**src/rtl/program_sequencer.sv**
```systemverilog
// Program sequencer: drives the program memory address, resolves jumps and
// subroutine call/return through a small LIFO return stack.
module program_sequencer #(
   parameter int ADDR_W      = 8,
   parameter int STACK_DEPTH = 4
) (
   input  logic                         clk,
   input  logic                         reset_n,
   input  logic                         hold,
   input  logic                         jump,
   input  logic                         conditional_jump,
   input  logic                         call,
   input  logic                         ret,
   input  logic [3:0]                   jmp_nibble,
   input  logic                         r_eq_0,
   output logic [ADDR_W-1:0]            pm_addr,
   output logic                         sub_flag,
   output logic [$clog2(STACK_DEPTH):0] depth,
   output logic                         stack_ovf,
   output logic                         stack_unf
);

   localparam int PW = $clog2(STACK_DEPTH);
   localparam int DW = PW + 1;

   typedef enum logic [2:0] {
      ACT_HOLD,
      ACT_POP,
      ACT_UNF,
      ACT_PUSH,
      ACT_OVF,
      ACT_JUMP,
      ACT_INC
   } act_t;

   act_t              act;
   logic [ADDR_W-1:0] target;
   logic [ADDR_W-1:0] inc;
   logic [ADDR_W-1:0] top;
   logic [ADDR_W-1:0] pm_addr_nxt;
   logic [DW-1:0]     depth_nxt;
   logic              ovf_nxt;
   logic              unf_nxt;
   logic              full;
   logic              empty;
   logic [PW-1:0]     push_idx;
   logic [PW-1:0]     pop_idx;
   logic [ADDR_W-1:0] stack_mem [STACK_DEPTH];

   assign target   = {jmp_nibble, {(ADDR_W-4){1'b0}}};
   assign inc      = pm_addr + 1'b1;
   assign empty    = (depth == '0);
   assign full     = (depth == DW'(STACK_DEPTH));
   assign push_idx = depth[PW-1:0];
   assign pop_idx  = push_idx - 1'b1;
   assign top      = stack_mem[pop_idx];

   // Strict priority; the winning action alone produces side effects.
   always_comb begin
      act = ACT_INC;
      if (hold)
         act = ACT_HOLD;
      else if (ret)
         act = empty ? ACT_UNF : ACT_POP;
      else if (call)
         act = full ? ACT_OVF : ACT_PUSH;
      else if (jump || (conditional_jump && !r_eq_0))
         act = ACT_JUMP;
   end

   always_comb begin
      pm_addr_nxt = pm_addr;
      depth_nxt   = depth;
      ovf_nxt     = stack_ovf;
      unf_nxt     = stack_unf;
      case (act)
         ACT_HOLD: ;
         ACT_POP: begin
            pm_addr_nxt = top;
            depth_nxt   = depth - 1'b1;
         end
         ACT_UNF: begin
            pm_addr_nxt = inc;
            unf_nxt     = 1'b1;
         end
         ACT_PUSH: begin
            pm_addr_nxt = target;
            depth_nxt   = depth + 1'b1;
         end
         ACT_OVF: begin
            pm_addr_nxt = inc;
            ovf_nxt     = 1'b1;
         end
         ACT_JUMP: pm_addr_nxt = target;
         ACT_INC:  pm_addr_nxt = inc;
         default:  ;
      endcase
   end

   // sub_flag tracks the next depth so the bank switch lands with the new address.
   always_ff @(posedge clk or negedge reset_n) begin
      if (!reset_n) begin
         pm_addr   <= '0;
         depth     <= '0;
         sub_flag  <= 1'b0;
         stack_ovf <= 1'b0;
         stack_unf <= 1'b0;
      end else begin
         pm_addr   <= pm_addr_nxt;
         depth     <= depth_nxt;
         sub_flag  <= (depth_nxt != '0);
         stack_ovf <= ovf_nxt;
         stack_unf <= unf_nxt;
      end
   end

   always_ff @(posedge clk) begin
      if (act == ACT_PUSH)
         stack_mem[push_idx] <= inc;
   end

endmodule

```
**config.mk**
```make
export PLATFORM = ihp-sg13g2
export DESIGN_NAME = program_sequencer
export DESIGN_NICKNAME = d
export VERILOG_FILES = /design/src/rtl/program_sequencer.sv
export SDC_FILE = /design/constraint.sdc
export NUM_CORES = 1
export LEC_CHECK = 0
export ABC_AREA = 1
export BUFFER_PORTS_ARGS = -buffer_cell sg13g2_buf_2
export CAP_MARGIN = 25
export CORE_MARGIN = 20
export CORE_UTILIZATION = 60
export CTS_CLUSTER_SIZE = 4
export DETAILED_ROUTE_END_ITERATION = 10
export PLACE_DENSITY_LB_ADDON = 0.08
export SYNTH_ARGS = -nofsm -noshare
export SYNTH_HDL_FRONTEND = slang
export SYNTH_SLANG_ARGS = --single-unit
```
**constraint.sdc**
```tcl
create_clock -name clk -period 2.2 [get_ports clk]
set_input_delay 0.44 -clock clk [delete_from_list [all_inputs] [get_ports clk]]
set_output_delay 0.44 -clock clk [all_outputs]
set_load 0.05 [all_outputs]
```
**ihp-sg13g2_excerpts/config.mk**
```make
# From ihp-sg13g2/config.mk (excerpt)
# The design's config.mk overrides what is set with ?=.
export DONT_USE_CELLS += \
sg13g2_lgcp_1 \
sg13g2_sighold \
sg13g2_slgcp_1 \
sg13g2_dfrbp_2
export IO_PLACER_V ?= Metal2
export IO_PLACER_H ?= Metal3
export MIN_ROUTING_LAYER    ?= Metal2
export MAX_ROUTING_LAYER    ?= Metal5
```
**ihp-sg13g2_excerpts/tech.lef**
```lef
# From ihp-sg13g2/lef/sg13g2_tech.lef (excerpt)
LAYER Metal1
  TYPE ROUTING ;
  DIRECTION HORIZONTAL ;
  PITCH 0.42 ;
  WIDTH 0.16 ;
END Metal1
LAYER Metal2
  TYPE ROUTING ;
  DIRECTION VERTICAL ;
  PITCH 0.48 ;
  WIDTH 0.20 ;
END Metal2
LAYER Metal3
  TYPE ROUTING ;
  DIRECTION HORIZONTAL ;
  PITCH 0.42 ;
  WIDTH 0.20 ;
END Metal3
LAYER Metal4
  TYPE ROUTING ;
  DIRECTION VERTICAL ;
  PITCH 0.48 ;
  WIDTH 0.20 ;
END Metal4
LAYER Metal5
  TYPE ROUTING ;
  DIRECTION HORIZONTAL ;
  PITCH 0.42 ;
  WIDTH 0.20 ;
END Metal5
# From ihp-sg13g2/lef/sg13g2_stdcell.lef (excerpt)
SITE CoreSite
  CLASS CORE ;
  SIZE 0.48 BY 3.78 ;
END CoreSite
```
**ihp-sg13g2_excerpts/setRC.tcl**
```tcl
# From ihp-sg13g2/setRC.tcl (excerpt)
# kohm/um and pF/um, for estimates until the routed wires are extracted.
set_layer_rc -layer Metal2 -resistance 2.53519E-03 -capacitance 1.69121E-04
set_layer_rc -layer Metal3 -resistance 1.54329E-03 -capacitance 1.82832E-04
set_layer_rc -layer Metal4 -resistance 6.31424E-04 -capacitance 1.66454E-04
set_layer_rc -layer Metal5 -resistance 6.84051E-04 -capacitance 8.57431E-05
set_wire_rc -signal -resistance 2.07259E-03 -capacitance 1.73072E-04
set_wire_rc -clock -resistance 2.48603E-03 -capacitance 1.44812E-04
```
**ihp-sg13g2_excerpts/cells.lib**
```liberty
/* An excerpt, not the whole library; the values are those that the flow read. It holds, for a
   selection of cell families, the type with the most total area after synthesis of run 1. It also
   covers part of the worst setup path after synthesis of run 1. Delay tables are given for some
   arcs of that path, cut to the rows and columns near its slews and loads. Of an arc's conditions,
   only those that set its delay on the path are kept. Everything else is left out. */
/* ihp-sg13g2/lib/sg13g2_stdcell_typ_1p20V_25C.lib */
library (sg13g2_stdcell_typ_1p20V_25C) {
  delay_model : table_lookup;
  capacitive_load_unit (1,pf);
  leakage_power_unit : "1pW";
  time_unit : "1ns";
  voltage_unit : "1V";
  nom_temperature : 25;
  nom_voltage : 1.2;
  operating_conditions (sg13g2_stdcell_typ_1p20V_25C) {
    process : 1;
    temperature : 25;
    voltage : 1.2;
  }
  lu_table_template (TIMING_DELAY_7x7ds1) {
    variable_1 : input_net_transition;
    variable_2 : total_output_net_capacitance;
  }
  cell (sg13g2_a22oi_1) {
    area : 10.8486;
    cell_leakage_power : 138.865;
    pin (Y) {
      direction : "output";
      function : "!((A1*A2)+(B1*B2))";
    }
    pin (A1) {
      direction : "input";
      capacitance : 0.00310361;
    }
    pin (A2) {
      direction : "input";
      capacitance : 0.00309569;
    }
    pin (B1) {
      direction : "input";
      capacitance : 0.00303787;
    }
    pin (B2) {
      direction : "input";
      capacitance : 0.00301539;
    }
  }
  cell (sg13g2_buf_4) {
    area : 14.5152;
    pin (X) {
      direction : "output";
      function : "A";
      timing () {
        related_pin : "A";
        timing_sense : positive_unate;
        timing_type : combinational;
        cell_fall (TIMING_DELAY_7x7ds1) {
          index_1 ("0.0186, 0.0966");
          index_2 ("0.001, 0.0936");
          values ( \
            "0.0624446, 0.126646", \
            "0.0998451, 0.165055" \
          );
        }
      }
    }
    pin (A) {
      direction : "input";
      capacitance : 0.00370215;
    }
  }
  cell (sg13g2_buf_8) {
    area : 23.5872;
    pin (X) {
      direction : "output";
      function : "A";
      timing () {
        related_pin : "A";
        timing_sense : positive_unate;
        timing_type : combinational;
        cell_rise (TIMING_DELAY_7x7ds1) {
          index_1 ("0.0966, 0.174, 0.3294");
          index_2 ("0.001, 0.1872");
          values ( \
            "0.0936785, 0.167695", \
            "0.118276, 0.194256", \
            "0.153844, 0.234287" \
          );
        }
      }
    }
    pin (A) {
      direction : "input";
      capacitance : 0.00856578;
    }
  }
  cell (sg13g2_dfrbpq_1) {
    area : 48.9888;
    cell_leakage_power : 510.516;
    pin (Q) {
      direction : "output";
      function : "IQ";
    }
    pin (CLK) {
      direction : "input";
      capacitance : 0.00276968;
    }
    pin (D) {
      direction : "input";
      capacitance : 0.00141962;
    }
    pin (RESET_B) {
      direction : "input";
      capacitance : 0.00508666;
    }
    ff (IQ,IQN) {
      clear : "RESET_B'";
      clocked_on : "CLK";
      next_state : "D";
    }
  }
  cell (sg13g2_inv_1) {
    area : 5.4432;
    pin (Y) {
      direction : "output";
      function : "!(A)";
      timing () {
        related_pin : "A";
        timing_sense : negative_unate;
        timing_type : combinational;
        cell_rise (TIMING_DELAY_7x7ds1) {
          index_1 ("0.0186, 0.0966");
          index_2 ("0.001, 0.0234, 0.039");
          values ( \
            "0.0205647, 0.0848969, 0.128137", \
            "0.0398334, 0.127379, 0.172342" \
          );
        }
      }
    }
    pin (A) {
      direction : "input";
      capacitance : 0.00286745;
    }
  }
  cell (sg13g2_mux2_1) {
    area : 18.144;
    cell_leakage_power : 246.339;
    pin (X) {
      direction : "output";
      function : "(!S*A0)+(S*A1)";
      timing () {
        related_pin : "S";
        timing_sense : negative_unate;
        timing_type : combinational;
        when : "(A0 * !A1)";
        cell_fall (TIMING_DELAY_7x7ds1) {
          index_1 ("0.0186, 0.0966, 0.174");
          index_2 ("0.001, 0.0234, 0.039");
          values ( \
            "0.138607, 0.204684, 0.240811", \
            "0.171992, 0.237997, 0.274246", \
            "0.193266, 0.259153, 0.295551" \
          );
        }
      }
    }
    pin (A0) {
      direction : "input";
      capacitance : 0.00278055;
    }
    pin (A1) {
      direction : "input";
      capacitance : 0.00288461;
    }
    pin (S) {
      direction : "input";
      capacitance : 0.00505031;
    }
  }
  cell (sg13g2_nand2_1) {
    area : 7.2576;
    cell_leakage_power : 81.2456;
    pin (Y) {
      direction : "output";
      function : "!(A*B)";
      timing () {
        related_pin : "B";
        timing_sense : negative_unate;
        timing_type : combinational;
        cell_rise (TIMING_DELAY_7x7ds1) {
          index_1 ("0.0186, 0.0966");
          index_2 ("0.001, 0.0234");
          values ( \
            "0.0264791, 0.090237", \
            "0.0522366, 0.133473" \
          );
        }
      }
    }
    pin (A) {
      direction : "input";
      capacitance : 0.00288593;
    }
    pin (B) {
      direction : "input";
      capacitance : 0.00297812;
    }
  }
  cell (sg13g2_nor2_2) {
    area : 10.8864;
    pin (Y) {
      direction : "output";
      function : "!(A+B)";
      timing () {
        related_pin : "B";
        timing_sense : negative_unate;
        timing_type : combinational;
        cell_rise (TIMING_DELAY_7x7ds1) {
          index_1 ("0.0186, 0.0966");
          index_2 ("0.001, 0.0234, 0.039");
          values ( \
            "0.0310609, 0.0993172, 0.144975", \
            "0.0515849, 0.133242, 0.179925" \
          );
        }
      }
    }
    pin (A) {
      direction : "input";
      capacitance : 0.00580332;
    }
    pin (B) {
      direction : "input";
      capacitance : 0.00560432;
    }
  }
}
```
* Cells and area after synthesis of run 1, for the excerpt's cell types
** Cells by type
- dfrbpq_1 :: count 46, total area 2253.5 sq um
- mux2_1 :: count 16, total area 290.3 sq um
- a22oi_1 :: count 24, total area 260.4 sq um
- nand2_1 :: count 30, total area 217.7 sq um
- inv_1 :: count 22, total area 119.8 sq um
- nor2_2 :: count 5, total area 54.4 sq um
- buf_8 :: count 2, total area 47.2 sq um
- buf_4 :: count 3, total area 43.5 sq um
- types not in the excerpt (19) :: count 87, total area 831.0 sq um
- total :: count 235, total area 4117.8 sq um

* Slew, load and delay along the worst setup path after synthesis of run 1
No wires, ideal clock.
** Launch
- Kind :: in2reg
- Arrival at the input port :: 0.4400 ns
** Arcs
- inv_1 :: pins A->Y, transitions fall->rise, input transition 0.0000 ns, fanout 1, output load 0.0029 pF, cell delay 0.0210 ns
- nand2_1 :: pins A->Y, transitions rise->fall, input transition 0.0164 ns, fanout 1, output load 0.0028 pF, cell delay 0.0372 ns
- nand2_1 :: pins A->Y, transitions fall->rise, input transition 0.0285 ns, fanout 1, output load 0.0029 pF, cell delay 0.0312 ns
- nand2_1 :: pins A->Y, transitions rise->fall, input transition 0.0241 ns, fanout 3, output load 0.0079 pF, cell delay 0.0613 ns
- nand2_1 :: pins B->Y, transitions fall->rise, input transition 0.0573 ns, fanout 2, output load 0.0058 pF, cell delay 0.0549 ns
- nand3_1 :: pins A->Y, transitions rise->fall, input transition 0.0443 ns, fanout 1, output load 0.0036 pF, cell delay 0.0682 ns
- buf_4 :: pins A->X, transitions fall->fall, input transition 0.0632 ns, fanout 8, output load 0.0295 pF, cell delay 0.1038 ns
- nor2_2 :: pins B->Y, transitions fall->rise, input transition 0.0384 ns, fanout 4, output load 0.0202 pF, cell delay 0.0976 ns
- inv_2 :: pins A->Y, transitions rise->fall, input transition 0.1102 ns, fanout 3, output load 0.0114 pF, cell delay 0.0556 ns
- nor2b_2 :: pins A->Y, transitions fall->rise, input transition 0.0388 ns, fanout 3, output load 0.0189 pF, cell delay 0.0908 ns
- buf_8 :: pins A->X, transitions rise->rise, input transition 0.0983 ns, fanout 10, output load 0.0346 pF, cell delay 0.1076 ns
- mux2_1 :: pins S->X, transitions rise->fall, input transition 0.0340 ns, fanout 1, output load 0.0014 pF, cell delay 0.1464 ns
** At the end point
- Data arrival time :: 1.3154 ns
- Required time :: 2.0773 ns
- Slack :: 0.7618 ns

==> results of run 1 <==
## sequential cells by signal (all words and copies together), names as in the netlist
signal / count
stack_mem: 32
sub_flag: 1
stack_unf: 1
pm_addr: 8
depth: 3
stack_ovf: 1
## kinds of logic after synthesis
logic type	after synthesis	share of synthesized area [%]
simple gates	74	15.1
compound gates	59	14.6
flops	46	54.7
buf+inv	33	6.26
mux	16	7.05
xor+xnor	6	2.12
other cells	1	0.176
## layout by cell type, fill, tap and decap left out
| cell | count |
|---|---|
| sg13g2_nor2b_2 | 1 |
| sg13g2_xnor2_1 | 4 |
| sg13g2_nand2b_1 | 1 |
| sg13g2_dfrbpq_1 | 46 |
| sg13g2_nor3_1 | 2 |
| sg13g2_nor2b_1 | 6 |
| sg13g2_mux2_1 | 16 |
| sg13g2_nor2_2 | 5 |
| sg13g2_nand3_1 | 11 |
| sg13g2_nand2_1 | 30 |
| sg13g2_buf_2 | 25 |
| sg13g2_xor2_1 | 2 |
| sg13g2_buf_4 | 9 |
| sg13g2_inv_1 | 24 |
| sg13g2_tiehi | 32 |
| sg13g2_a22oi_1 | 24 |
| sg13g2_nand4_1 | 1 |
| sg13g2_a21oi_1 | 12 |
| sg13g2_inv_2 | 2 |
| sg13g2_nor2_1 | 13 |
| sg13g2_a21o_1 | 5 |
| sg13g2_nand2_2 | 3 |
| sg13g2_buf_1 | 14 |
| sg13g2_o21ai_1 | 17 |
| sg13g2_nor3_2 | 1 |
| sg13g2_a21oi_2 | 1 |
## final cells by class
cell class	count	share of cell area, %
Clock buffer	9	2.79
Inverter	24	2.86
Tie cell	32	4.95
Timing Repair Buffer	39	7.00
Clock inverter	2	0.232
Sequential cell	46	48.0
Multi-Input combinational cell	155	34.1
## per-layer routing
metal	vias to the layer above	wire length, um
Metal5	-	0
Metal4	0	161
Metal3	32	3340
Metal2	790	3740
Metal1	947	-
## worst paths after layout
kind / end / startpoint
setup / recovery: sub_flag / r_eq_0
hold / removal: stack_ovf / stack_ovf
setup reg to reg: sub_flag / depth[1]
hold reg to reg: stack_ovf / stack_ovf
max in group asynchronous: pm_addr[2] / reset_n
min in group asynchronous: depth[2] / reset_n
## power by group
group / switching [mW] / internal [mW]
logic: 0.543 / 0.310
registers: 0.143 / 1.61
clock network: 0.177 / 0.153
## metrics by stage
stage	cells	util, %	area [sq um]	hold slack (ns)	setup WS, ns
final	307	71.6	4690	0.292	0.637
after global routing	307	71.6	4690	0.306	0.507
after CTS	307	71.6	4690	0.295	0.653
after detailed placement	296	69.4	4550	0.276	0.403
after global placement	296	69.4	4550	0.272	0.417
after floorplan	266	-	4340	0.268	0.762
==> impl_metrics.prom, run 1 <==
# TYPE chip_impl_metric gauge
chip_impl_metric{name="place.port_buffers",unit=""} 25
chip_impl_metric{name="final_hold_viol_count",unit=""} 0
chip_impl_metric{name="r2r_cells",unit=""} 12
chip_impl_metric{name="areaGrowthSynthToFinish",unit="%"} 13.9
chip_impl_info{name="grt_busiest_layer",value="Metal2"} 1
chip_impl_metric{name="r2r_setup_slack",unit="ns"} 0.69
chip_impl_info{name="postSynth.topFlopCell",value="sg13g2_dfrbpq_1"} 1
chip_impl_metric{name="yosysSeqAreaShare",unit="%"} 54.7
chip_impl_metric{name="detailroute.via_count",unit=""} 1769
chip_impl_metric{name="timing.slew.headroom",unit="%"} 87.7
chip_impl_metric{name="viasPerCell",unit=""} 5.76
chip_impl_info{name="cts-root-buf",value="sg13g2_buf_4"} 1
chip_impl_metric{name="fillCellCount",unit=""} 320
chip_impl_info{name="post-synth-top-area-cell",value="sg13g2_dfrbpq_1"} 1
chip_impl_metric{name="power_density",unit="nW/um^2"} 626
chip_impl_metric{name="total_drc_errors_in_the_routed_layout",unit=""} 0
chip_impl_metric{name="cts_setup_buffers",unit=""} 0
chip_impl_metric{name="final.setup.tns",unit="ns"} 0
chip_impl_metric{name="slew_violations",unit=""} 0
chip_impl_metric{name="drt-pass1-iter-count",unit=""} 4
chip_impl_metric{name="power_leakage",unit="nW"} 140
chip_impl_metric{name="tightest_slew",unit="ns"} 0.308
chip_impl_info{name="path_cells",value="buf_2 -> inv_1 -> nand2_1 -> nand2_1 -> nand2_1 -> nor2b_1 -> nor3_2 -> nand3_1 -> buf_1 -> nand2_1 -> nand2_1 -> nand2_1 -> nand3_1"} 1
chip_impl_metric{name="yosys_warnings",unit=""} 1
chip_impl_metric{name="place_hpwl",unit="um"} 5620
chip_impl_metric{name="number_of_library_cell_types_mapped_by_synthesis",unit=""} 27
chip_impl_metric{name="core_area",unit="sq um"} 6550
chip_impl_metric{name="cap_viol_max_count",unit=""} 0
chip_impl_metric{name="grt.metal2_usage",unit="%"} 17.3
chip_impl_metric{name="post-layout-total-power",unit="mW"} 2.94
chip_impl_info{name="status",value="complete, no violations"} 1
chip_impl_metric{name="number_of_antenna_cells_inserted",unit=""} 0
chip_impl_metric{name="die-width",unit="um"} 123
chip_impl_info{name="tritoncts",value="built"} 1
chip_impl_metric{name="fmax",unit="GHz"} 0.640
chip_impl_metric{name="post_synth_instance_area",unit="sq um"} 4120
chip_impl_metric{name="grt_start_max_net_pins",unit=""} 9
chip_impl_metric{name="critPathArrivalTime",unit="ns"} 1.67
chip_impl_info{name="timing.setup.critical_path_class",value="in -> reg"} 1
chip_impl_info{name="min_delay_worst_type",value="reg -> reg"} 1
chip_impl_metric{name="detail_route.wirelength",unit="um"} 7230
chip_impl_metric{name="cts.path.max_buffers",unit=""} 2
chip_impl_metric{name="die_y",unit="um"} 123
chip_impl_metric{name="initial_utilization",unit="%"} 62.8
chip_impl_metric{name="max-vdd-ir-drop",unit="mV"} 2.97
chip_impl_metric{name="boundaryPins",unit=""} 26
chip_impl_metric{name="worstPathMaxFanout",unit=""} 6
chip_impl_info{name="synth.top_cells.by_area",value="sg13g2_dfrbpq_1, sg13g2_mux2_1, sg13g2_a22oi_1"} 1
chip_impl_metric{name="drt.antenna.violating_nets",unit=""} 0
chip_impl_metric{name="synthesis.instances",unit=""} 235
chip_impl_metric{name="cts_htree_levels",unit=""} 3
chip_impl_metric{name="worstHoldPathCells",unit=""} 1
chip_impl_info{name="critical_path.startpoint_type",value="input port"} 1
chip_impl_metric{name="layout.area.seq",unit="sq um"} 2250
chip_impl_info{name="rsz0062_at_grt",value="false"} 1
chip_impl_metric{name="final.period_utilization",unit="%"} 71.0
chip_impl_metric{name="timing.final.setup_violations",unit=""} 0
chip_impl_metric{name="antenna_found_initial",unit=""} 0
chip_impl_metric{name="gr-total-overflow",unit=""} 0
chip_impl_info{name="critical_path.most_common_cell",value="sg13g2_nand2_1"} 1
chip_impl_metric{name="clk-insertion-delay-late",unit="ns"} 0.23
chip_impl_metric{name="rows",unit=""} 21
chip_impl_metric{name="cts_hold_buffers",unit=""} 0
chip_impl_metric{name="total_number_of_clock_tree_sinks",unit=""} 46
chip_impl_metric{name="cts_buf_count",unit=""} 9
chip_impl_metric{name="cts.clk_slew.worst_paths",unit="ns"} 0.05
chip_impl_metric{name="floorplan.die_area",unit="sq um"} 15100
chip_impl_info{name="critical-path-slowest-cell",value="sg13g2_nand3_1"} 1
chip_impl_metric{name="grt_first_pass_wirelength",unit="um"} 11600
chip_impl_metric{name="initial_drc_count",unit=""} 85
chip_impl_metric{name="worstPathBufferInverterCount",unit=""} 3
chip_impl_metric{name="synthesized_flop_and_latch_total",unit=""} 46
chip_impl_metric{name="vias_in_the_first_global_route",unit=""} 1845
chip_impl_metric{name="cp.depth",unit=""} 13
chip_impl_metric{name="global_routing_usage_on_metal3",unit="%"} 11.1
chip_impl_info{name="synthTopCellsByCount",value="sg13g2_dfrbpq_1, sg13g2_nand2_1, sg13g2_a22oi_1, sg13g2_inv_1, sg13g2_o21ai_1"} 1
chip_impl_info{name="cpLargestDelayFamily",value="simple AND/OR/NAND/NOR gates"} 1
chip_impl_info{name="synth_most_common_cell",value="sg13g2_dfrbpq_1"} 1
chip_impl_metric{name="fanout_violations",unit=""} 0
chip_impl_metric{name="multiInputGateArea",unit="sq um"} 1600
chip_impl_metric{name="tapCellCount",unit=""} 0
chip_impl_metric{name="wire_per_inst",unit="um"} 23.6
chip_impl_metric{name="syn-mean-instance-area",unit="sq um"} 17.5
chip_impl_metric{name="cts_repair_resize_count",unit=""} 0
chip_impl_metric{name="routabilityCongestion",unit=""} 0.515
chip_impl_metric{name="finalWorstPathRequiredPeriod",unit="ns"} 1.56
chip_impl_metric{name="synth.top_cell.area_share",unit="%"} 54.7
chip_impl_metric{name="grt_util_all_layers",unit="%"} 6.91
chip_impl_metric{name="crit_path_max_incr_delay",unit="ns"} 0.31
chip_impl_metric{name="final_net_count",unit=""} 319
chip_impl_metric{name="critPathRequiredTime",unit="ns"} 2.31
chip_impl_info{name="end_kind",value="flip-flop"} 1
chip_impl_metric{name="drive_gt1_share",unit="%"} 15.3
chip_impl_metric{name="grtUsagemetal4",unit="%"} 0
chip_impl_metric{name="timing.clock.skew",unit="ns"} 0.00770
(Power assumes the default switching activity.)
==> run 2, diff against run 1 <==
--- a/config.mk
+++ b/config.mk
@@ -5,11 +5,12 @@
 export SDC_FILE = /design/constraint.sdc
 export NUM_CORES = 1
 export LEC_CHECK = 0
-export ABC_AREA = 1
+export ABC_AREA = 0
 export BUFFER_PORTS_ARGS = -buffer_cell sg13g2_buf_2
 export CAP_MARGIN = 25
+export CORE_ASPECT_RATIO = 0.5
 export CORE_MARGIN = 20
-export CORE_UTILIZATION = 60
+export CORE_UTILIZATION = 52
 export CTS_CLUSTER_SIZE = 4
 export DETAILED_ROUTE_END_ITERATION = 10
 export PLACE_DENSITY_LB_ADDON = 0.08
==> constraint.sdc (replaced) <==
create_clock -name clk -period 1.3 [get_ports clk]
set_input_delay 0.26 -clock clk [delete_from_list [all_inputs] [get_ports clk]]
set_output_delay 0.26 -clock clk [all_outputs]
set_load 0.05 [all_outputs]
==> run 2 against run 1 <==
Global-route usage decreased by 0.69 points; routed wire length is 4.1% higher; sequential power is 66% higher; critical path type is now reg -> reg.
==> impl_metrics.prom, run 2 <==
# TYPE chip_impl_metric gauge
chip_impl_metric{name="timing.slew.headroom",unit="%"} 88.1
chip_impl_metric{name="worstPathBufferInverterCount",unit=""} 0
chip_impl_metric{name="placedInstanceArea",unit="sq um"} 4760
chip_impl_metric{name="share_of_total_power_consumed_by_net_switching",unit="%"} 29.0
chip_impl_info{name="max_flop_register",value="stack_mem"} 1
chip_impl_metric{name="max-vdd-ir-drop",unit="mV"} 9.64
chip_impl_metric{name="grt_start_max_net_pins",unit=""} 9
chip_impl_metric{name="critPathArrivalTime",unit="ns"} 1.25
chip_impl_metric{name="seq_power_share",unit="%"} 56.2
chip_impl_info{name="synth_most_common_cell",value="sg13g2_dfrbpq_1"} 1
chip_impl_metric{name="detail_route.wirelength",unit="um"} 7530
chip_impl_info{name="most-common-layout-cells",value="sg13g2_dfrbpq_1, sg13g2_nand2_1, sg13g2_o21ai_1, sg13g2_tiehi, sg13g2_buf_2"} 1
chip_impl_metric{name="fillCellCount",unit=""} 386
chip_impl_metric{name="floorplan.die_area",unit="sq um"} 17400
chip_impl_metric{name="cts_setup_buffers",unit=""} 0
chip_impl_metric{name="worstPathMaxFanout",unit=""} 8
chip_impl_metric{name="yosys_warnings",unit=""} 1
chip_impl_metric{name="power_report.internal_total",unit="mW"} 3.67
chip_impl_metric{name="critPathRequiredTime",unit="ns"} 1.38
chip_impl_metric{name="detailroute.via_count",unit=""} 1818
chip_impl_info{name="path_cells",value="and2_1 -> a221oi_1 -> a22oi_1 -> and2_1 -> a221oi_1"} 1
chip_impl_info{name="post-synth-top-area-cell",value="sg13g2_dfrbpq_1"} 1
chip_impl_metric{name="gr-total-overflow",unit=""} 0
chip_impl_metric{name="tightest_slew",unit="ns"} 0.298
chip_impl_metric{name="pwr-share-comb",unit="%"} 32.9
chip_impl_metric{name="clk-insertion-delay-late",unit="ns"} 0.23
chip_impl_metric{name="power.clock.fraction",unit="%"} 10.9
chip_impl_metric{name="power_density",unit="nW/um^2"} 1060
chip_impl_info{name="rsz0062_at_grt",value="false"} 1
chip_impl_metric{name="fanout_violations",unit=""} 0
chip_impl_metric{name="tapCellCount",unit=""} 0
chip_impl_metric{name="timing.final.setup_violations",unit=""} 0
chip_impl_metric{name="finalWorstPathRequiredPeriod",unit="ns"} 1.17
chip_impl_info{name="synthTopCellsByCount",value="sg13g2_dfrbpq_1, sg13g2_nand2_1, sg13g2_o21ai_1, sg13g2_a22oi_1, sg13g2_inv_1"} 1
chip_impl_info{name="regToRegEndpoint",value="pm_addr[6]"} 1
chip_impl_metric{name="die_y",unit="um"} 104
chip_impl_metric{name="finish.instance_area",unit="sq um"} 4900
chip_impl_info{name="holdCritStartpoint",value="ret"} 1
chip_impl_metric{name="p_sw",unit="mW"} 1.50
chip_impl_metric{name="drive_gt1_share",unit="%"} 16.2
chip_impl_info{name="end_kind",value="flip-flop"} 1
chip_impl_metric{name="initial_drc_count",unit=""} 46
chip_impl_metric{name="cts_hold_buffers",unit=""} 0
chip_impl_metric{name="drt-pass1-iter-count",unit=""} 4
chip_impl_metric{name="grt_first_pass_wirelength",unit="um"} 12200
chip_impl_metric{name="initial_utilization",unit="%"} 55.1
chip_impl_metric{name="crit_path_max_incr_delay",unit="ns"} 0.27
chip_impl_metric{name="cts.clk_slew.worst_paths",unit="ns"} 0.04
chip_impl_info{name="cts-root-buf",value="sg13g2_buf_4"} 1
chip_impl_metric{name="place.port_buffers",unit=""} 25
chip_impl_metric{name="viasPerCell",unit=""} 5.90
chip_impl_metric{name="routabilityCongestion",unit=""} 0.505
chip_impl_info{name="cpLargestDelayFamily",value="compound AO/OA/AOI/OAI gates"} 1
chip_impl_metric{name="rows",unit=""} 16
chip_impl_metric{name="synthesized_flop_and_latch_total",unit=""} 46
chip_impl_metric{name="cts_repair_resize_count",unit=""} 0
chip_impl_metric{name="synthesis.instances",unit=""} 227
chip_impl_info{name="critical-path-slowest-cell",value="sg13g2_dfrbpq_1"} 1
chip_impl_metric{name="post_synth_instance_area",unit="sq um"} 4240
chip_impl_metric{name="multiInputGateArea",unit="sq um"} 1710
chip_impl_info{name="tritoncts",value="built"} 1
chip_impl_metric{name="total_number_of_clock_tree_sinks",unit=""} 46
chip_impl_metric{name="worstHoldPathCells",unit=""} 2
chip_impl_metric{name="slew_violations",unit=""} 0
chip_impl_metric{name="fmax",unit="GHz"} 0.857
chip_impl_metric{name="antenna_found_initial",unit=""} 0
chip_impl_metric{name="drt.antenna.violating_nets",unit=""} 0
chip_impl_metric{name="areaGrowthSynthToFinish",unit="%"} 15.7
chip_impl_metric{name="syn-mean-instance-area",unit="sq um"} 18.7
chip_impl_metric{name="layout.area.seq",unit="sq um"} 2250
chip_impl_info{name="reg.largest.list",value="stack_mem (32), pm_addr (8), depth (3)"} 1
chip_impl_metric{name="timing.clock.skew",unit="ns"} 0.00258
chip_impl_metric{name="r2r_setup_slack",unit="ns"} 0.13
chip_impl_metric{name="cts.path.max_buffers",unit=""} 2
chip_impl_info{name="layout.cells.most_common",value="sg13g2_dfrbpq_1"} 1
chip_impl_metric{name="cap_viol_max_count",unit=""} 0
chip_impl_metric{name="cts_buf_count",unit=""} 9
chip_impl_info{name="min_delay_worst_type",value="in -> reg"} 1
chip_impl_metric{name="final_net_count",unit=""} 320
chip_impl_metric{name="r2r_cells",unit=""} 5
chip_impl_metric{name="largest_reg_flops",unit=""} 32
chip_impl_metric{name="final.setup.tns",unit="ns"} 0
chip_impl_info{name="timing.setup.critical_path_class",value="reg -> reg"} 1
chip_impl_info{name="critical_path.startpoint_type",value="flip-flop"} 1
chip_impl_metric{name="wire_per_inst",unit="um"} 24.5
chip_impl_metric{name="final.period_utilization",unit="%"} 89.7
chip_impl_metric{name="boundaryPins",unit=""} 26
chip_impl_metric{name="power_leakage",unit="nW"} 200
chip_impl_info{name="hold_path_end",value="depth[0]"} 1
chip_impl_metric{name="number_of_library_cell_types_mapped_by_synthesis",unit=""} 33
chip_impl_metric{name="place_hpwl",unit="um"} 5880
chip_impl_info{name="worstReg2RegStart",value="depth[2]"} 1
chip_impl_metric{name="synth.top_cell.area_share",unit="%"} 53.2
chip_impl_info{name="postSynth.topFlopCell",value="sg13g2_dfrbpq_1"} 1
chip_impl_metric{name="utilization",unit="%"} 63.7
chip_impl_metric{name="number_of_antenna_cells_inserted",unit=""} 0
chip_impl_metric{name="die-width",unit="um"} 168
chip_impl_metric{name="vias_in_the_first_global_route",unit=""} 1928
chip_impl_info{name="synth.top_cells.by_area",value="sg13g2_dfrbpq_1, sg13g2_o21ai_1, sg13g2_mux4_1"} 1
chip_impl_metric{name="total_drc_errors_in_the_routed_layout",unit=""} 0
chip_impl_metric{name="yosysSeqAreaShare",unit="%"} 53.2
chip_impl_metric{name="cts_htree_levels",unit=""} 3
chip_impl_metric{name="grt_util_all_layers",unit="%"} 6.22
chip_impl_metric{name="core_area",unit="sq um"} 7690
chip_impl_info{name="status",value="complete, no violations"} 1
chip_impl_metric{name="final_hold_viol_count",unit=""} 0
## run 2: layer usage
metal / wire [um] / track usage [%]
Metal3: 3820 / 11.5
Metal5: 0 / 0
Metal2: 3530 / 13.5
Metal4: 181 / 0.0534
## run 2: how the worst max path moves through the flow
stage,startpoint,to,slack (ns),cells after the start
3_3_place_gp,call,stack_mem[2][1],0.02,6
6_report,depth[2],pm_addr[6],0.13,5
4_1_cts,depth[2],pm_addr[6],0.16,5
5_1_grt,depth[0],stack_mem[2][6],0.06,6
2_1_floorplan,depth[0],pm_addr[6],0.06,6
3_5_place_dp,call,stack_mem[2][4],0.001,6
## run 2: power groups by stage
| stage | Clock [mW] | Combinational (mW) | Sequential, mW |
|---|---|---|---|
| 5_1_grt | 0.636 | 1.85 | 2.95 |
| 3_5_place_dp | 0 | 1.69 | 2.93 |
| 4_1_cts | 0.582 | 1.71 | 2.91 |
| 2_1_floorplan | 0 | 1.04 | 3.13 |
| 3_3_place_gp | 0 | 1.67 | 2.91 |
| 6_report | 0.562 | 1.70 | 2.91 |
## run 2: area by class of cell
type | instances | area share, %
Inverter | 9 | 1.00
Timing Repair Buffer | 54 | 10.4
Clock inverter | 2 | 0.222
Clock buffer | 9 | 2.67
Tie cell | 32 | 4.74
Sequential cell | 46 | 46.0
Multi-Input combinational cell | 156 | 35.0
## run 2: cell families (layout without fill, tap and decap cells)
family	count (synthesis)	count (layout)	share of synthesized area (%)
flip-flops	46	46	53.2
other	1	32	0.171
multiplexers	9	9	7.62
AO/OA/AOI/OAI	59	59	13.8
buffers and inverters	24	74	6.21
AND/OR/NAND/NOR	79	79	15.9
XOR/XNOR	9	9	3.08
## run 2: per-stage QoR
stage,hold WS (ns),setup slack (ns),total power [mW],cells
2_1_floorplan,0.262,0.0565,4.18,258
3_3_place_gp,0.272,0.0171,4.59,297
3_5_place_dp,0.275,0.00100,4.63,297
4_1_cts,0.236,0.158,5.19,308
5_1_grt,0.241,0.0567,5.43,308
6_report,0.247,0.133,5.17,308
==> run 3, diff against run 2 <==
--- a/config.mk
+++ b/config.mk
@@ -14,6 +14,7 @@
 export CTS_CLUSTER_SIZE = 4
 export DETAILED_ROUTE_END_ITERATION = 10
 export PLACE_DENSITY_LB_ADDON = 0.08
+export SKIP_CTS_REPAIR_TIMING = 1
 export SYNTH_ARGS = -nofsm -noshare
 export SYNTH_HDL_FRONTEND = slang
 export SYNTH_SLANG_ARGS = --single-unit
==> constraint.sdc (replaced) <==
create_clock -name clk -period 0.99 [get_ports clk]
set_input_delay 0.198 -clock clk [delete_from_list [all_inputs] [get_ports clk]]
set_output_delay 0.198 -clock clk [all_outputs]
set_load 0.05 [all_outputs]
==> run 3 against run 2 <==
Core utilization is 8.1 points higher; worst setup slack worse by 0.18 ns; clock skew is 0.0058 ns higher; routed wire length is 6.9% higher; clock power is 44% higher; largest cell class unchanged; via count is 8.6% higher; flip-flop and latch count stayed put; register-to-register slack worse by 0.18 ns; die area stayed put; clock-buffer cell count is 4 higher; critical path depth is 2 higher; fmax is 12% higher; the run now ends with negative setup slack unresolved.
==> impl_metrics.prom, run 3 (synthesis results as in run 2) <==
# TYPE chip_impl_metric gauge
chip_impl_metric{name="final.setup.tns",unit="ns"} -0.563
chip_impl_metric{name="r2r_setup_slack",unit="ns"} -0.05
chip_impl_metric{name="timing.clock.skew",unit="ns"} 0.00836
chip_impl_metric{name="cts_buf_count",unit=""} 9
chip_impl_info{name="most-common-layout-cells",value="sg13g2_buf_2, sg13g2_buf_1, sg13g2_dfrbpq_1, sg13g2_nand2_1, sg13g2_o21ai_1"} 1
chip_impl_metric{name="worstHoldPathCells",unit=""} 3
chip_impl_metric{name="utilization",unit="%"} 71.8
chip_impl_metric{name="areaGrowthSynthToFinish",unit="%"} 30.4
chip_impl_info{name="regToRegEndpoint",value="stack_mem[0][5]"} 1
chip_impl_metric{name="fillCellCount",unit=""} 365
chip_impl_metric{name="floorplan.die_area",unit="sq um"} 17400
chip_impl_info{name="worstReg2RegStart",value="pm_addr[1]"} 1
chip_impl_metric{name="place_hpwl",unit="um"} 6310
chip_impl_metric{name="initial_drc_count",unit=""} 53
chip_impl_metric{name="number_of_antenna_cells_inserted",unit=""} 0
chip_impl_info{name="end_kind",value="flip-flop"} 1
chip_impl_metric{name="worstPathMaxFanout",unit=""} 4
chip_impl_metric{name="antenna_found_initial",unit=""} 0
chip_impl_info{name="rsz0062_at_grt",value="true"} 1
chip_impl_metric{name="die-width",unit="um"} 168
chip_impl_metric{name="wire_per_inst",unit="um"} 22.7
chip_impl_metric{name="fmax",unit="GHz"} 0.961
chip_impl_metric{name="tightest_slew",unit="ns"} 0.156
chip_impl_metric{name="fanout_violations",unit=""} 0
chip_impl_metric{name="place.port_buffers",unit=""} 25
chip_impl_metric{name="post-layout-total-power",unit="mW"} 7.39
chip_impl_info{name="cts-root-buf",value="sg13g2_buf_4"} 1
chip_impl_metric{name="grt_start_max_net_pins",unit=""} 9
chip_impl_metric{name="total_drc_errors_in_the_routed_layout",unit=""} 0
chip_impl_info{name="status",value="finished with violations"} 1
chip_impl_info{name="max_flop_register",value="stack_mem"} 1
chip_impl_metric{name="gr-total-overflow",unit=""} 0
chip_impl_metric{name="timing.slew.headroom",unit="%"} 93.8
chip_impl_metric{name="total_number_of_clock_tree_sinks",unit=""} 46
chip_impl_metric{name="final_hold_viol_count",unit=""} 0
chip_impl_info{name="min_delay_worst_type",value="in -> reg"} 1
chip_impl_metric{name="layout.area.seq",unit="sq um"} 2270
chip_impl_metric{name="multiInputGateArea",unit="sq um"} 1740
chip_impl_metric{name="timing.final.setup_violations",unit=""} 17
chip_impl_metric{name="drt-pass1-iter-count",unit=""} 4
chip_impl_metric{name="final.period_utilization",unit="%"} 105
chip_impl_metric{name="detail_route.wirelength",unit="um"} 8050
chip_impl_metric{name="power_leakage",unit="nW"} 171
chip_impl_metric{name="slew_violations",unit=""} 0
chip_impl_metric{name="grt_first_pass_wirelength",unit="um"} 12700
chip_impl_metric{name="tapCellCount",unit=""} 0
chip_impl_info{name="timing.setup.critical_path_class",value="reg -> reg"} 1
chip_impl_metric{name="vias_in_the_first_global_route",unit=""} 2071
chip_impl_info{name="holdCritStartpoint",value="jmp_nibble[0]"} 1
chip_impl_info{name="failed_checks",value="negative setup slack"} 1
chip_impl_info{name="hold_path_end",value="pm_addr[4]"} 1
chip_impl_info{name="layout.cells.most_common",value="sg13g2_buf_2"} 1
chip_impl_metric{name="cts.clk_slew.worst_paths",unit="ns"} 0.05
chip_impl_metric{name="cts.path.max_buffers",unit=""} 2
chip_impl_metric{name="critPathRequiredTime",unit="ns"} 1.09
chip_impl_metric{name="rows",unit=""} 16
chip_impl_metric{name="power_density",unit="nW/um^2"} 1340
chip_impl_metric{name="die_y",unit="um"} 104
chip_impl_metric{name="clk-insertion-delay-late",unit="ns"} 0.24
chip_impl_metric{name="detailroute.via_count",unit=""} 1974
chip_impl_metric{name="max-vdd-ir-drop",unit="mV"} 12.6
chip_impl_info{name="tritoncts",value="built"} 1
chip_impl_metric{name="core_area",unit="sq um"} 7690
chip_impl_metric{name="cts_htree_levels",unit=""} 3
chip_impl_metric{name="finalWorstPathRequiredPeriod",unit="ns"} 1.04
chip_impl_metric{name="r2r_cells",unit=""} 7
chip_impl_metric{name="final_net_count",unit=""} 363
chip_impl_metric{name="final_critical_path_setup_slack",unit="ns"} -0.0510
chip_impl_metric{name="grt_util_all_layers",unit="%"} 6.38
chip_impl_metric{name="viasPerCell",unit=""} 5.56
chip_impl_metric{name="largest_reg_flops",unit=""} 32
chip_impl_metric{name="drt.antenna.violating_nets",unit=""} 0
chip_impl_metric{name="critPathArrivalTime",unit="ns"} 1.14
chip_impl_metric{name="boundaryPins",unit=""} 26
chip_impl_metric{name="initial_utilization",unit="%"} 55.1
chip_impl_info{name="critical_path.startpoint_type",value="flip-flop"} 1
chip_impl_metric{name="routabilityCongestion",unit=""} 0.501
chip_impl_metric{name="drive_gt1_share",unit="%"} 25.6
chip_impl_metric{name="cap_viol_max_count",unit=""} 0
chip_impl_info{name="reg.largest.list",value="stack_mem (32), pm_addr (8), depth (3)"} 1
## run 3: cell types whose count changed in the layout (fill, tap and decap cells not counted), moves of 2 or more
cell,previous run,this run
sg13g2_nor2_1,8,6
sg13g2_buf_16,0,2
sg13g2_dfrbpq_1,46,37
sg13g2_nand2_2,1,3
sg13g2_dfrbpq_2,0,9
sg13g2_nor2_2,2,4
sg13g2_nand2_1,37,35
sg13g2_buf_8,2,10
sg13g2_buf_2,28,42
sg13g2_buf_1,19,41
## run 3: stage by stage
step | instance area [sq um] | setup slack, ns | hold WS (ns) | instances
floorplan | 4480 | -0.130 | 0.262 | 258
global placement | 5150 | -0.0706 | 0.272 | 329
detailed placement | 5150 | -0.110 | 0.275 | 329
CTS | 5320 | -0.0812 | 0.185 | 344
global route | 5520 | -0.112 | 0.184 | 355
finish | 5520 | -0.0510 | 0.199 | 355
## run 3: worst max path at each step
| stage | start | endpoint | depth (start not counted) |
|---|---|---|---|
| final | pm_addr[1] | stack_mem[0][5] | 7 |
| after global routing | pm_addr[1] | stack_mem[2][6] | 6 |
| after CTS | pm_addr[2] | pm_addr[6] | 7 |
| after detailed placement | call | stack_mem[2][3] | 7 |
| after global placement | call | stack_mem[2][2] | 8 |
| after floorplan | depth[0] | pm_addr[6] | 6 |
## run 3: worst max-delay path, cell delays in order (launching register included)
cell,delay [ns]
sg13g2_dfrbpq_2,0.20
sg13g2_nand4_1,0.15
sg13g2_buf_2,0.13
sg13g2_buf_2,0.09
sg13g2_nor2_2,0.05
sg13g2_xnor2_1,0.07
sg13g2_buf_2,0.11
sg13g2_o21ai_1,0.11
## run 3: final cells by class
type	instances	area share [%]
Tie cell	32	4.20
Inverter	9	0.887
Clock inverter	2	0.197
Multi-Input combinational cell	156	31.5
Timing Repair Buffer	97	19.2
Sequential cell	46	41.1
Clock buffer	13	2.89
## run 3: power by group
part,internal [mW],switching [mW]
sequential,3.53,0.278
combinational,1.36,1.42
clock,0.386,0.424
## run 3: layer usage
metal | up-vias | wire [um] | global-route usage, %
Metal3 | 18 | 4090 | 12.3
Metal1 | 1065 | - | -
Metal2 | 891 | 3910 | 13.3
Metal5 | - | 0 | 0
Metal4 | 0 | 52 | 0
